[src/rtl/spi_read_responder.sv]
// spi_read_responder: SPI mode-0 read-path responder sharing the 16-bit frame
// format with the write receiver. Decodes {R/W, addr[6:0]} during the first
// eight rising edges. A read snapshots the addressed register at edge 8 and
// shifts it out MSB first on cipo, launched on falling edges.
// Ports: rst_n (async active-low reset), sclk (SPI clock), cs_n (active-low
//        select, async frame abort), copi (serial in), reg_0..reg_4 (register
//        values), cipo/cipo_oe (serial out + pad enable), addr_err (last read
//        was out of range).
module spi_read_responder #(
    parameter int NUM_REGS = 5
) (
    input  logic       rst_n,
    input  logic       sclk,
    input  logic       cs_n,
    input  logic       copi,
    input  logic [7:0] reg_0,
    input  logic [7:0] reg_1,
    input  logic [7:0] reg_2,
    input  logic [7:0] reg_3,
    input  logic [7:0] reg_4,
    output logic       cipo,
    output logic       cipo_oe,
    output logic       addr_err
);

    typedef enum logic [2:0] {
        IDLE = 3'd0,
        CMD  = 3'd1,
        DATA = 3'd2,
        SKIP = 3'd3,
        DONE = 3'd4
    } state_t;

    localparam logic [7:0] NUM_REGS_L = 8'(NUM_REGS);

    state_t     state;
    logic [4:0] cnt;
    logic [7:0] cmd;
    logic [7:0] snap;

    // Frame-scoped state is cleared by either reset or a deasserted select;
    // snap and addr_err only respond to the real reset so they survive frames.
    logic frame_rst_n;
    assign frame_rst_n = rst_n & ~cs_n;

    // Command byte as it will look after the current rising edge; at edge 8
    // this holds the complete {R/W, addr} pair.
    logic [7:0] cmd_next;
    logic [6:0] addr_next;
    logic       in_range;
    logic       cmd_done;
    logic [7:0] reg_sel;

    assign cmd_next  = {cmd[6:0], copi};
    assign addr_next = cmd_next[6:0];
    // Range check uses all 7 address bits; the mux below only the low 3.
    assign in_range  = ({1'b0, addr_next} < NUM_REGS_L);
    assign cmd_done  = (state == CMD) && (cnt == 5'd7);

    always_comb begin
        reg_sel = 8'h00;
        case (addr_next[2:0])
            3'd0:    reg_sel = reg_0;
            3'd1:    reg_sel = reg_1;
            3'd2:    reg_sel = reg_2;
            3'd3:    reg_sel = reg_3;
            3'd4:    reg_sel = reg_4;
            default: reg_sel = 8'h00;
        endcase
    end

    // Rising-edge frame FSM: counts edges and collects the command.
    always_ff @(posedge sclk or negedge frame_rst_n) begin
        if (!frame_rst_n) begin
            state <= IDLE;
            cnt   <= 5'd0;
            cmd   <= 8'h00;
        end else begin
            if (cnt != 5'd16) begin
                cnt <= cnt + 5'd1;
            end
            case (state)
                IDLE: begin
                    cmd   <= cmd_next;
                    state <= CMD;
                end
                CMD: begin
                    cmd <= cmd_next;
                    if (cnt == 5'd7) begin
                        state <= cmd_next[7] ? SKIP : DATA;
                    end
                end
                DATA, SKIP: begin
                    if (cnt == 5'd15) begin
                        state <= DONE;
                    end
                end
                default: state <= DONE;
            endcase
        end
    end

    // Read snapshot and error flag, captured only at edge 8 of a read so the
    // outgoing byte is immune to later register changes.
    always_ff @(posedge sclk or negedge rst_n) begin
        if (!rst_n) begin
            snap     <= 8'h00;
            addr_err <= 1'b0;
        end else if (cmd_done && !cmd_next[7]) begin
            snap     <= in_range ? reg_sel : 8'h00;
            addr_err <= ~in_range;
        end
    end

    // Falling-edge launch: during DATA cnt runs 8..15, so ~cnt[2:0] walks
    // the snapshot from bit 7 down to bit 0.
    always_ff @(negedge sclk or negedge frame_rst_n) begin
        if (!frame_rst_n) begin
            cipo    <= 1'b0;
            cipo_oe <= 1'b0;
        end else if (state == DATA) begin
            cipo    <= snap[~cnt[2:0]];
            cipo_oe <= 1'b1;
        end else begin
            cipo    <= 1'b0;
            cipo_oe <= 1'b0;
        end
    end

endmodule

[config.mk]
export PLATFORM = asap7
export DESIGN_NAME = spi_read_responder
export DESIGN_NICKNAME = d
export VERILOG_FILES = /design/src/rtl/spi_read_responder.sv
export SDC_FILE = /design/constraint.sdc
export NUM_CORES = 1
export LEC_CHECK = 0
export BUFFER_PORTS_ARGS = -buffer_cell BUFx2_ASAP7_75t_R
export CORE_MARGIN = 1.2
export CORE_UTILIZATION = 35
export CORNER = BC
export CTS_CLUSTER_DIAMETER = 15
export DETAILED_ROUTE_END_ITERATION = 8
export SLEW_MARGIN = 20
export SYNTH_ARGS = -nofsm -noshare
export SYNTH_HDL_FRONTEND = slang
export SYNTH_SLANG_ARGS = --single-unit
[constraint.sdc]
# times in ps, capacitances in fF
create_clock -name sclk -period 429 [get_ports sclk]
set_input_delay 21.45 -clock sclk [delete_from_list [all_inputs] [get_ports sclk]]
set_output_delay 21.45 -clock sclk [all_outputs]
set_load 2 [all_outputs]
==> metrics.md, run 1 <==
| Metric | Value |
|---|---|
| R2r setup slk | 62 ps |
| Mapped Cells | 172 |
| Max Fanout on Critical Path | 12 |
| Inserted Diodes | 0 |
| Area Growth Syn to Fin | 24.0% |
| Worst min path class | primary input to asynchronous set/reset pin |
| Commonest cells after routing, fill and taps aside | BUFx2 (52), DFFASRHQNx1 (26), TIEHIx1 (26) |
| DP HPWL | 371 um |
| Die X | 10.6 um |
| Drt via density | 5.75 |
| Cell Area, Placed | 28.6 um2 |
| Io pins | 47 |
| Commonest non-fill, non-tap cell in the layout | BUFx2 |
| Total gr overflow | 0 |
| Setup violators final | 0 |
| First-pass GRT wire length | 754 um |
| Crit Path Category | flop to flop |
| Mapped Area | 23.5 um2 |
| CP arrival | 185 ps |
| Setup TNS | 0 ps |
| Crit-path cells | NAND2x1 -> OA211x2 -> OR3x1 -> AND3x1 |
| Reg2reg path depth | 4 |
| Core area | 63.8 um2 |
| DR vias | 1719 |
| Layout Utilization | 0.457 |
| Initial DRC count | 25 |
| Final Hold Violating Endpoints | 0 |
| Number of buffers added on ports | 46 |
| Cell family with most CP delay | flip-flops |
| Ratio of cells with drive above 1 in the final layout | 0.394 |
| Vias in the first global route | 1676 |
| Cell variety after synth | 30 |
| Setup WS pre-CTS | 61.1 ps |
| Clock tree from TritonCTS | built |
| Status | completed |
| Fin area | 29.2 um2 |
| Critical path capture point type | flop |
| Ys Warns | 1 |
| Syn avg cell area | 0.137 um2 |
| H-tree depth | 1 |
| Post_cts resized | 0 |
| Die Area | 112 um2 |
| Remaining antenna violation count after routing | 0 |
| Worst IR Drop VDD | 0.00121 V |
| RR Endpoint | cipo$_DFF_NN0_ |
| Drc violations | 0 |
| Die height | 10.6 um |
| Num CTS Buffers | 3 |
| CTS Buffer Depth | 2 |
| Drt total wl | 455 um |
| Max_cap viols | 0 |
| RSZ-0062 raised after global routing | false |
| Reg2reg start | cnt[1]$_DFFE_PN0P_ |
| DRT Pass-1 Iters | 4 |
| Logic depth of the worst setup path including buffers | 4 |
| Clk sink count | 26 |
| Critical Path Source | cnt[1]$_DFFE_PN0P_ |
| Crit-path max cell delay | 77 ps |
| Static Leakage | 0.0140 uW |
| Pwr Density | 4590 nW/um2 |
| GRT Util Overall | 0.0515 |
| Initial core utilization | 0.368 |
| CTS Root Cell | BUFx2 |
| Final Net Count | 286 |
| Worst Path Buf+Inv | 0 |
| Max-slew violation count | 0 |
| Startpoint types | flop |
| Critical path capture point | cipo$_DFF_NN0_ |
| Worst slew pin tran | 87.1 ps |
| Skew-Pair Late Insertion Delay | 42 ps |
| GPL Wtd Cong | 0.522 |
| DR WL/cell | 1.52 um |
| Max_slew headroom | 0.728 |
| Largest net degree at the start of global routing | 18 |
| Num rows | 29 |
| CP max stage cell | DFFASRHQNx1 |
| Final Skew | 7.75 ps |
| Register area share after synthesis | 0.419 |
| Required time of the critical path | 246 ps |
| Setup ws final | 61.7 ps |
| Synthesis-stage register bit count | 26 |
| Reg clk slew, reported paths | 33 ps |
[logic make-up after synthesis]
group,after synthesis,share of synthesized area
buffers and inverters,33,0.0887
flip-flops,26,0.419
AO/OA/AOI/OAI,53,0.254
other,1,0.00186
XOR/XNOR,3,0.0205
AND/OR/NAND/NOR,56,0.216
[through the flow]
step                hold slack [ps]  power (uW)  cells
floorplan                      4.55        85.3    197
global placement               26.2        95.0    291
detailed placement             26.2        95.3    291
CTS                            1.94         135    298
global route                   3.77         140    299
finish                         3.25         134    299
[synthesized netlist by cell type]
library cell | instances | area (um2)
AND2x2 | 15 | 1.31
AND3x1 | 19 | 1.66
AND4x1 | 1 | 0.102
AND4x2 | 2 | 0.233
AO21x1 | 24 | 2.10
AO222x2 | 4 | 0.700
AO22x1 | 3 | 0.394
AO22x2 | 8 | 1.17
AO32x1 | 1 | 0.117
AOI21x1 | 5 | 0.583
BUFx2 | 3 | 0.219
BUFx3 | 2 | 0.175
BUFx4 | 1 | 0.102
BUFx4f | 1 | 0.117
BUFx6f | 3 | 0.437
DFFASRHQNx1 | 26 | 9.86
INVx1 | 22 | 0.962
INVx3 | 1 | 0.0729
NAND2x1 | 9 | 0.787
NOR2x1 | 4 | 0.350
NOR2x2 | 1 | 0.146
OA211x2 | 4 | 0.467
OA21x2 | 2 | 0.204
OAI21x1 | 2 | 0.233
OR3x1 | 2 | 0.175
OR3x2 | 2 | 0.204
OR5x1 | 1 | 0.117
TIEHIx1 | 1 | 0.0437
XNOR2x2 | 1 | 0.160
XOR2x2 | 2 | 0.321
[how the worst min path moves through the flow]
stage / endpoint / depth (start not counted) / slack, ps / start
2_1_floorplan: addr_err$_DFFE_PN0P_ / 0 / 5 / rst_n
3_3_place_gp: addr_err$_DFFE_PN0P_ / 1 / 26 / rst_n
3_5_place_dp: addr_err$_DFFE_PN0P_ / 1 / 26 / rst_n
4_1_cts: addr_err$_DFFE_PN0P_ / 3 / 2 / rst_n
5_1_grt: cmd[0]$_DFFE_PN0P_ / 3 / 4 / cs_n
6_report: state[1]$_DFFE_PN0P_ / 3 / 3 / cs_n
[state kept, by name (all words and copies together) (netlist names)]
register and flops:
addr_err 1, cmd 7, snap 8, cipo_oe 1
cnt 5, state 3, cipo 1
[area by class of cell]
cell class              count  area (um2)
inverters                  22       0.991
clock buffers               3       0.219
multi-input cells         112        11.5
repair buffers             49        3.57
tie cells                  26        1.14
flip-flops and latches     26        9.86
clock inverters             3       0.160
well taps                  58        1.69
fillers                   372        34.7
[metal layers]
metal / part of all wire / wire length [um] / vias to the layer above / GRT usage
M1: - / - / 707 / -
M2: 0.37 / 167 / 909 / 0.104
M3: 0.45 / 204 / 86 / 0.0936
M4: 0.15 / 68 / 15 / 0.0386
M5: 0.033 / 15 / 2 / 0.0183
M6: 0 / 0 / 0 / 0
M7: 0 / 0 / - / 0
[worst min-delay path, delay by kind of cell]
| family | cells | cell delay, ps |
|---|---|---|
| and+or+nand+nor | 1 | 32 |
| buffers and inverters | 2 | 15 |
[what timing repair did]
item,CTS,global route
hold buffers,2,1
endpoints found under the hold margin,9,1
setup buffers,0,0
[power by group]
| group | leakage (uW) | internal, uW | switching (uW) |
|---|---|---|---|
| registers | 0.00270 | 58.0 | 2.70 |
| clock network | 0.000212 | 12.1 | 29.9 |
| logic | 0.0111 | 18.2 | 13.0 |
(Power assumes the default switching activity.)
==> run 2, diff against run 1 <==
--- a/config.mk
+++ b/config.mk
@@ -5,6 +5,7 @@
 export SDC_FILE = /design/constraint.sdc
 export NUM_CORES = 1
 export LEC_CHECK = 0
+export ABC_AREA = 1
 export BUFFER_PORTS_ARGS = -buffer_cell BUFx2_ASAP7_75t_R
 export CORE_MARGIN = 1.2
 export CORE_UTILIZATION = 35
==> metrics.md, run 2 <==
| Metric | Value |
|---|---|
| Status | complete, but fails checks |
| Failing checks | negative hold slack |
| CTS Buffer Depth | 2 |
| Drt via density | 5.42 |
| Skew-Pair Late Insertion Delay | 44 ps |
| Ys Warns | 1 |
| Initial DRC count | 32 |
| Adder-Cell Fraction of Synth Area | 0 |
| Reg clk slew, reported paths | 35 ps |
| Cell variety after synth | 23 |
| Reg2reg path depth | 5 |
| Final Hold Violating Endpoints | 3 |
| First-pass GRT wire length | 828 um |
| Startpoint types | flop |
| Simple-gate share of the synthesized area | 0.377 |
| GRT Util Overall | 0.0515 |
| Core area | 75.6 um2 |
| Synthesis-stage register bit count | 26 |
| Synth top area share | 0.362 |
| Syn avg cell area | 0.135 um2 |
| GRT M4 Usage | 0.0228 |
| CP arrival | 178 ps |
| Num CTS Buffers | 3 |
| Post_cts resized | 0 |
| Worst slew pin tran | 133 ps |
| Final Skew | 8.75 ps |
| Largest family of logic cells by synthesized area | simple AND/OR/NAND/NOR gates |
| List of most frequent post-synthesis cells | NAND2x1 (40), INVx1 (35), DFFASRHQNx1 (26), NAND3x1 (21), OAI21x1 (17) |
| Clock tree from TritonCTS | built |
| Max-slew violation count | 0 |
| Pwr Density | 4410 nW/um2 |
| DRT Pass-1 Iters | 2 |
| M3 usage | 0.0965 |
| Setup violators final | 0 |
| Hold WS | -0.739 ps |
| Post-synthesis async set-or-reset flop share | 1.00 |
| Compound-gate portion of the synthesized area | 0.163 |
| Final Net Count | 320 |
| Ratio of cells with drive above 1 in the final layout | 0.247 |
| Worst min path class | primary input to asynchronous set/reset pin |
| Post-synth top flop | DFFASRHQNx1 |
| Io pins | 47 |
| Xor/xnor share of the synthesized area | 0.0177 |
| Largest registers | snap (8), cmd (7), cnt (5) |
| Crit Path Category | flop to flop |
| Clk sink count | 26 |
| GR peak layer | M2 |
| Die Area | 126 um2 |
| Static Leakage | 0.0161 uW |
| Mapped Area | 27.2 um2 |
| Inserted Diodes | 0 |
| Drt total wl | 492 um |
| Count leader, synth | NAND2x1 |
| Remaining antenna violation count after routing | 0 |
| Reg2reg start | cnt[0]$_DFFE_PN0P_ |
| Initial core utilization | 0.360 |
| CTS Root Cell | BUFx2 |
| RR Endpoint | cipo$_DFF_NN0_ |
| Setup ws final | 77.1 ps |
| DP HPWL | 410 um |
| Num rows | 32 |
| Commonest cells after routing, fill and taps aside | BUFx2 (51), NAND2x1 (40), INVx1 (36) |
| Post-CTS Setup Inserts | 0 |
| DR WL/cell | 1.45 um |
| Critical path capture point type | flop |
| Register area share after synthesis | 0.362 |
| Max reg flops | 8 |
| Die height | 11.2 um |
| Area Growth Syn to Fin | 23.3% |
| Commonest non-fill, non-tap cell in the layout | BUFx2 |
| Max_cap viols | 0 |
| Required time of the critical path | 255 ps |
| GPL Wtd Cong | 0.563 |
| Total gr overflow | 0 |
| RSZ-0062 raised after global routing | false |
| Drc violations | 0 |
| Top cells by area, synth | DFFASRHQNx1 (36%), NAND2x1 (13%), NAND3x1 (12%), OAI21x1 (7.3%), INVx1 (5.6%) |
| Largest net degree at the start of global routing | 18 |
| Die X | 11.2 um |
| Mapped Cells | 202 |
| Setup WS pre-CTS | 77.4 ps |
| H-tree depth | 1 |
| Max Fanout on Critical Path | 5 |
| DR vias | 1836 |
| Max_slew headroom | 0.585 |
| Vias in the first global route | 1839 |
| GR Util M2 | 0.115 |
| Area leader, netlist | DFFASRHQNx1 |
| Fill count | 407 |
| Setup TNS | 0 ps |
| Worst IR Drop VDD | 0.00107 V |
| Top reg by flops | snap |
| Number of buffers added on ports | 46 |
| R2r setup slk | 77 ps |
==> run 2: per-stage QoR <==
step                      power, uW  utilization  std cells  cell area, um2
after CTS                       149        0.444        339            33.5
after detailed placement        107        0.437        332            33.1
after global placement          107        0.437        332            33.1
final                           148        0.444        339            33.5
after global routing            154        0.444        339            33.5
after floorplan                94.5            -        227            28.3
==> run 2: routing by layer <==
| metal | up-vias | share of wire | routed length (um) |
|---|---|---|---|
| M3 | 83 | 0.43 | 212 |
| M4 | 19 | 0.11 | 52 |
| M2 | 979 | 0.42 | 205 |
| M6 | 0 | 0 | 0 |
| M1 | 755 | - | - |
| M7 | - | 0 | 0 |
| M5 | 0 | 0.043 | 21 |
==> run 2: power breakdown <==
group          switching (uW)  internal, uW
Clock                    32.3          12.5
Combinational            20.3          13.9
Sequential               2.58          66.3
Total                    55.2          92.7
==> run 2: how the worst max path moves through the flow <==
stage,depth (start not counted),slack (ps),from,end
global placement,5,79,cnt[0]$_DFFE_PN0P_,cipo$_DFF_NN0_
CTS,5,77,cnt[0]$_DFFE_PN0P_,cipo$_DFF_NN0_
global route,5,72,cnt[0]$_DFFE_PN0P_,cipo$_DFF_NN0_
detailed placement,5,77,cnt[0]$_DFFE_PN0P_,cipo$_DFF_NN0_
finish,5,77,cnt[0]$_DFFE_PN0P_,cipo$_DFF_NN0_
floorplan,5,83,cnt[0]$_DFFE_PN0P_,cipo$_DFF_NN0_
==> run 2: final cells by class <==
| cell class | instances | area (um2) | share of cell area |
|---|---|---|---|
| clock buffer | 3 | 0.219 | 0.00652 |
| clock inverter | 3 | 0.175 | 0.00522 |
| inverter | 35 | 1.63 | 0.0487 |
| multi-input combinational | 134 | 15.2 | 0.452 |
| sequential | 26 | 9.86 | 0.294 |
| tap | 64 | 1.87 | 0.0556 |
| tie | 26 | 1.14 | 0.0339 |
| timing repair buffer | 48 | 3.50 | 0.104 |
==> run 2: critical path: stages, from the launching register on <==
cell,delay (ps)
DFFASRHQNx1,62
INVx1,20
NOR2x1,13
AO22x1,25
OAI21x1,11
AOI21x1,8
==> run 2: what timing repair did <==
item                                   in CTS  in global routing
hold buffers                                2                  0
endpoints found under the hold margin       9                  0
setup endpoints to repair                   0                  0
==> run 2: logic make-up after synthesis <==
family,count (synthesis)
XOR/XNOR,3
other,1
buffers and inverters,41
AO/OA/AOI/OAI,38
flip-flops,26
AND/OR/NAND/NOR,93
==> run 3, diff against run 2 <==
==> constraint.sdc (replaced) <==
# times in ps, capacitances in fF
create_clock -name sclk -period 329 [get_ports sclk]
set_input_delay 16.45 -clock sclk [delete_from_list [all_inputs] [get_ports sclk]]
set_output_delay 16.45 -clock sclk [all_outputs]
set_load 2 [all_outputs]
==> metrics.md, run 3 (same netlist as run 2, synthesis figures left out) <==
| Metric | Value |
|---|---|
| Total gr overflow | 0 |
| GRT Util Overall | 0.0511 |
| Static Leakage | 0.0167 uW |
| Status | completed |
| Largest registers | snap (8), cmd (7), cnt (5) |
| Remaining antenna violation count after routing | 0 |
| Max reg flops | 8 |
| Worst IR Drop VDD | 0.00148 V |
| Final Skew | 8.76 ps |
| DR WL M3 | 212 um |
| Max_slew headroom | 0.682 |
| DR vias | 1900 |
| Startpoint types | flop |
| RR Endpoint | cipo$_DFF_NN0_ |
| Die X | 11.2 um |
| DRT Pass-1 Iters | 2 |
| R2r setup slk | 29 ps |
| WL M2 | 205 um |
| Num CTS Buffers | 3 |
| Setup violators final | 0 |
| Commonest cells after routing, fill and taps aside | BUFx2 (60), NAND2x1 (40), INVx1 (36) |
| Die Area | 126 um2 |
| Final Hold Violating Endpoints | 0 |
| Reg2reg path depth | 5 |
| H-tree depth | 1 |
| Drc violations | 0 |
| Drt total wl | 489 um |
| First-pass GRT wire length | 837 um |
| Vias in the first global route | 1865 |
| Io pins | 47 |
| RSZ-0062 raised after global routing | false |
| Max_cap viols | 0 |
| Worst min path class | primary input to flop |
| Post-Layout Cell Count | 351 |
| Worst Hold End | snap[4]$_DFFE_PN0P_ |
| Clk sink count | 26 |
| Worst Hold Launch | reg_2[4] |
| Clock tree from TritonCTS | built |
| CP arrival | 177 ps |
| Fill count | 401 |
| Final Net Count | 332 |
| Ratio of cells with drive above 1 in the final layout | 0.279 |
| Top reg by flops | snap |
| Crit Path Category | flop to flop |
| Largest net degree at the start of global routing | 16 |
| Area Growth Syn to Fin | 26.7% |
| Reg2reg start | cnt[0]$_DFFE_PN0P_ |
| Required time of the critical path | 206 ps |
| Pwr Density | 5670 nW/um2 |
| Die height | 11.2 um |
| Core area | 75.6 um2 |
| Number of buffers added on ports | 46 |
| Skew-Pair Late Insertion Delay | 44 ps |
| Max-slew violation count | 0 |
| Critical Path Source | cnt[0]$_DFFE_PN0P_ |
| Reg clk slew, reported paths | 36 ps |
| GPL Wtd Cong | 0.561 |
| Worst hold stages | 5 |
| Post_cts resized | 0 |
| CTS Buffer Depth | 2 |
| Inserted Diodes | 0 |
| DP HPWL | 413 um |
| Placed cell count | 335 |
| DR top layer | M5 |
| Setup TNS | 0 ps |
| Drt via density | 5.41 |
| M4 wire length | 52 um |
| DR WL/cell | 1.39 um |
| Num rows | 32 |
| Critical path capture point type | flop |
| Initial DRC count | 12 |
| Worst slew pin tran | 102 ps |
| Max Fanout on Critical Path | 5 |
| CTS Root Cell | BUFx2 |
| Commonest non-fill, non-tap cell in the layout | BUFx2 |
| Initial core utilization | 0.360 |
==> run 3: how the worst max path moves through the flow <==
stage / to / slack (ps) / cells after the start
2_1_floorplan: cipo$_DFF_NN0_ / 33 / 5
3_3_place_gp: cipo$_DFF_NN0_ / 29 / 5
3_5_place_dp: cipo$_DFF_NN0_ / 28 / 5
4_1_cts: cipo$_DFF_NN0_ / 28 / 5
5_1_grt: cipo$_DFF_NN0_ / 24 / 5
6_report: cipo$_DFF_NN0_ / 29 / 5
==> run 3: repair_timing <==
item / 4_1_cts / 5_1_grt
setup buffers: 0 / 0
hold buffers: 11 / 0
endpoints found under the setup margin: 0 / 0
endpoints found under the hold margin: 20 / 0
==> run 3: final cells by class <==
cell class | instances | area [um2] | area share
repair buffers | 60 | 4.42 | 0.128
tie cells | 26 | 1.14 | 0.0330
multi-input cells | 134 | 15.2 | 0.440
clock inverters | 3 | 0.175 | 0.00508
well taps | 64 | 1.87 | 0.0541
clock buffers | 3 | 0.219 | 0.00635
inverters | 35 | 1.63 | 0.0474
flip-flops and latches | 26 | 9.86 | 0.286
==> run 3: worst max-delay path: stages (launching register included) <==
cell and delay, ps:
DFFASRHQNx1 62, INVx1 20, NOR2x1 13, AO22x1 24
OAI21x1 11, AOI21x1 8
==> run 3: per-layer routing <==
metal,vias to the layer above,track usage
M3,99,0.0906
M6,0,0
M1,779,-
M2,1004,0.120
M5,0,0.0186
M7,-,0
M4,18,0.0225
==> run 3: power breakdown <==
part / leakage, uW / switching [uW] / internal (uW)
sequential: 0.00286 / 3.35 / 86.4
clock: 0.000228 / 41.8 / 16.2
combinational: 0.0136 / 27.2 / 20.7
==> run 3: through the flow <==
| stage | power [uW] | setup slack [ps] | hold WS, ps | area, um2 | utilization |
|---|---|---|---|---|---|
| 6_report | 196 | 28.9 | 0.728 | 34.5 | 0.456 |
| 3_5_place_dp | 140 | 28.0 | 21.0 | 33.3 | 0.441 |
| 2_1_floorplan | 123 | 33.1 | -0.453 | 28.3 | - |
| 3_3_place_gp | 140 | 29.3 | 21.2 | 33.3 | 0.441 |
| 5_1_grt | 204 | 24.2 | 0.686 | 34.5 | 0.456 |
| 4_1_cts | 197 | 28.2 | 0.165 | 34.5 | 0.456 |
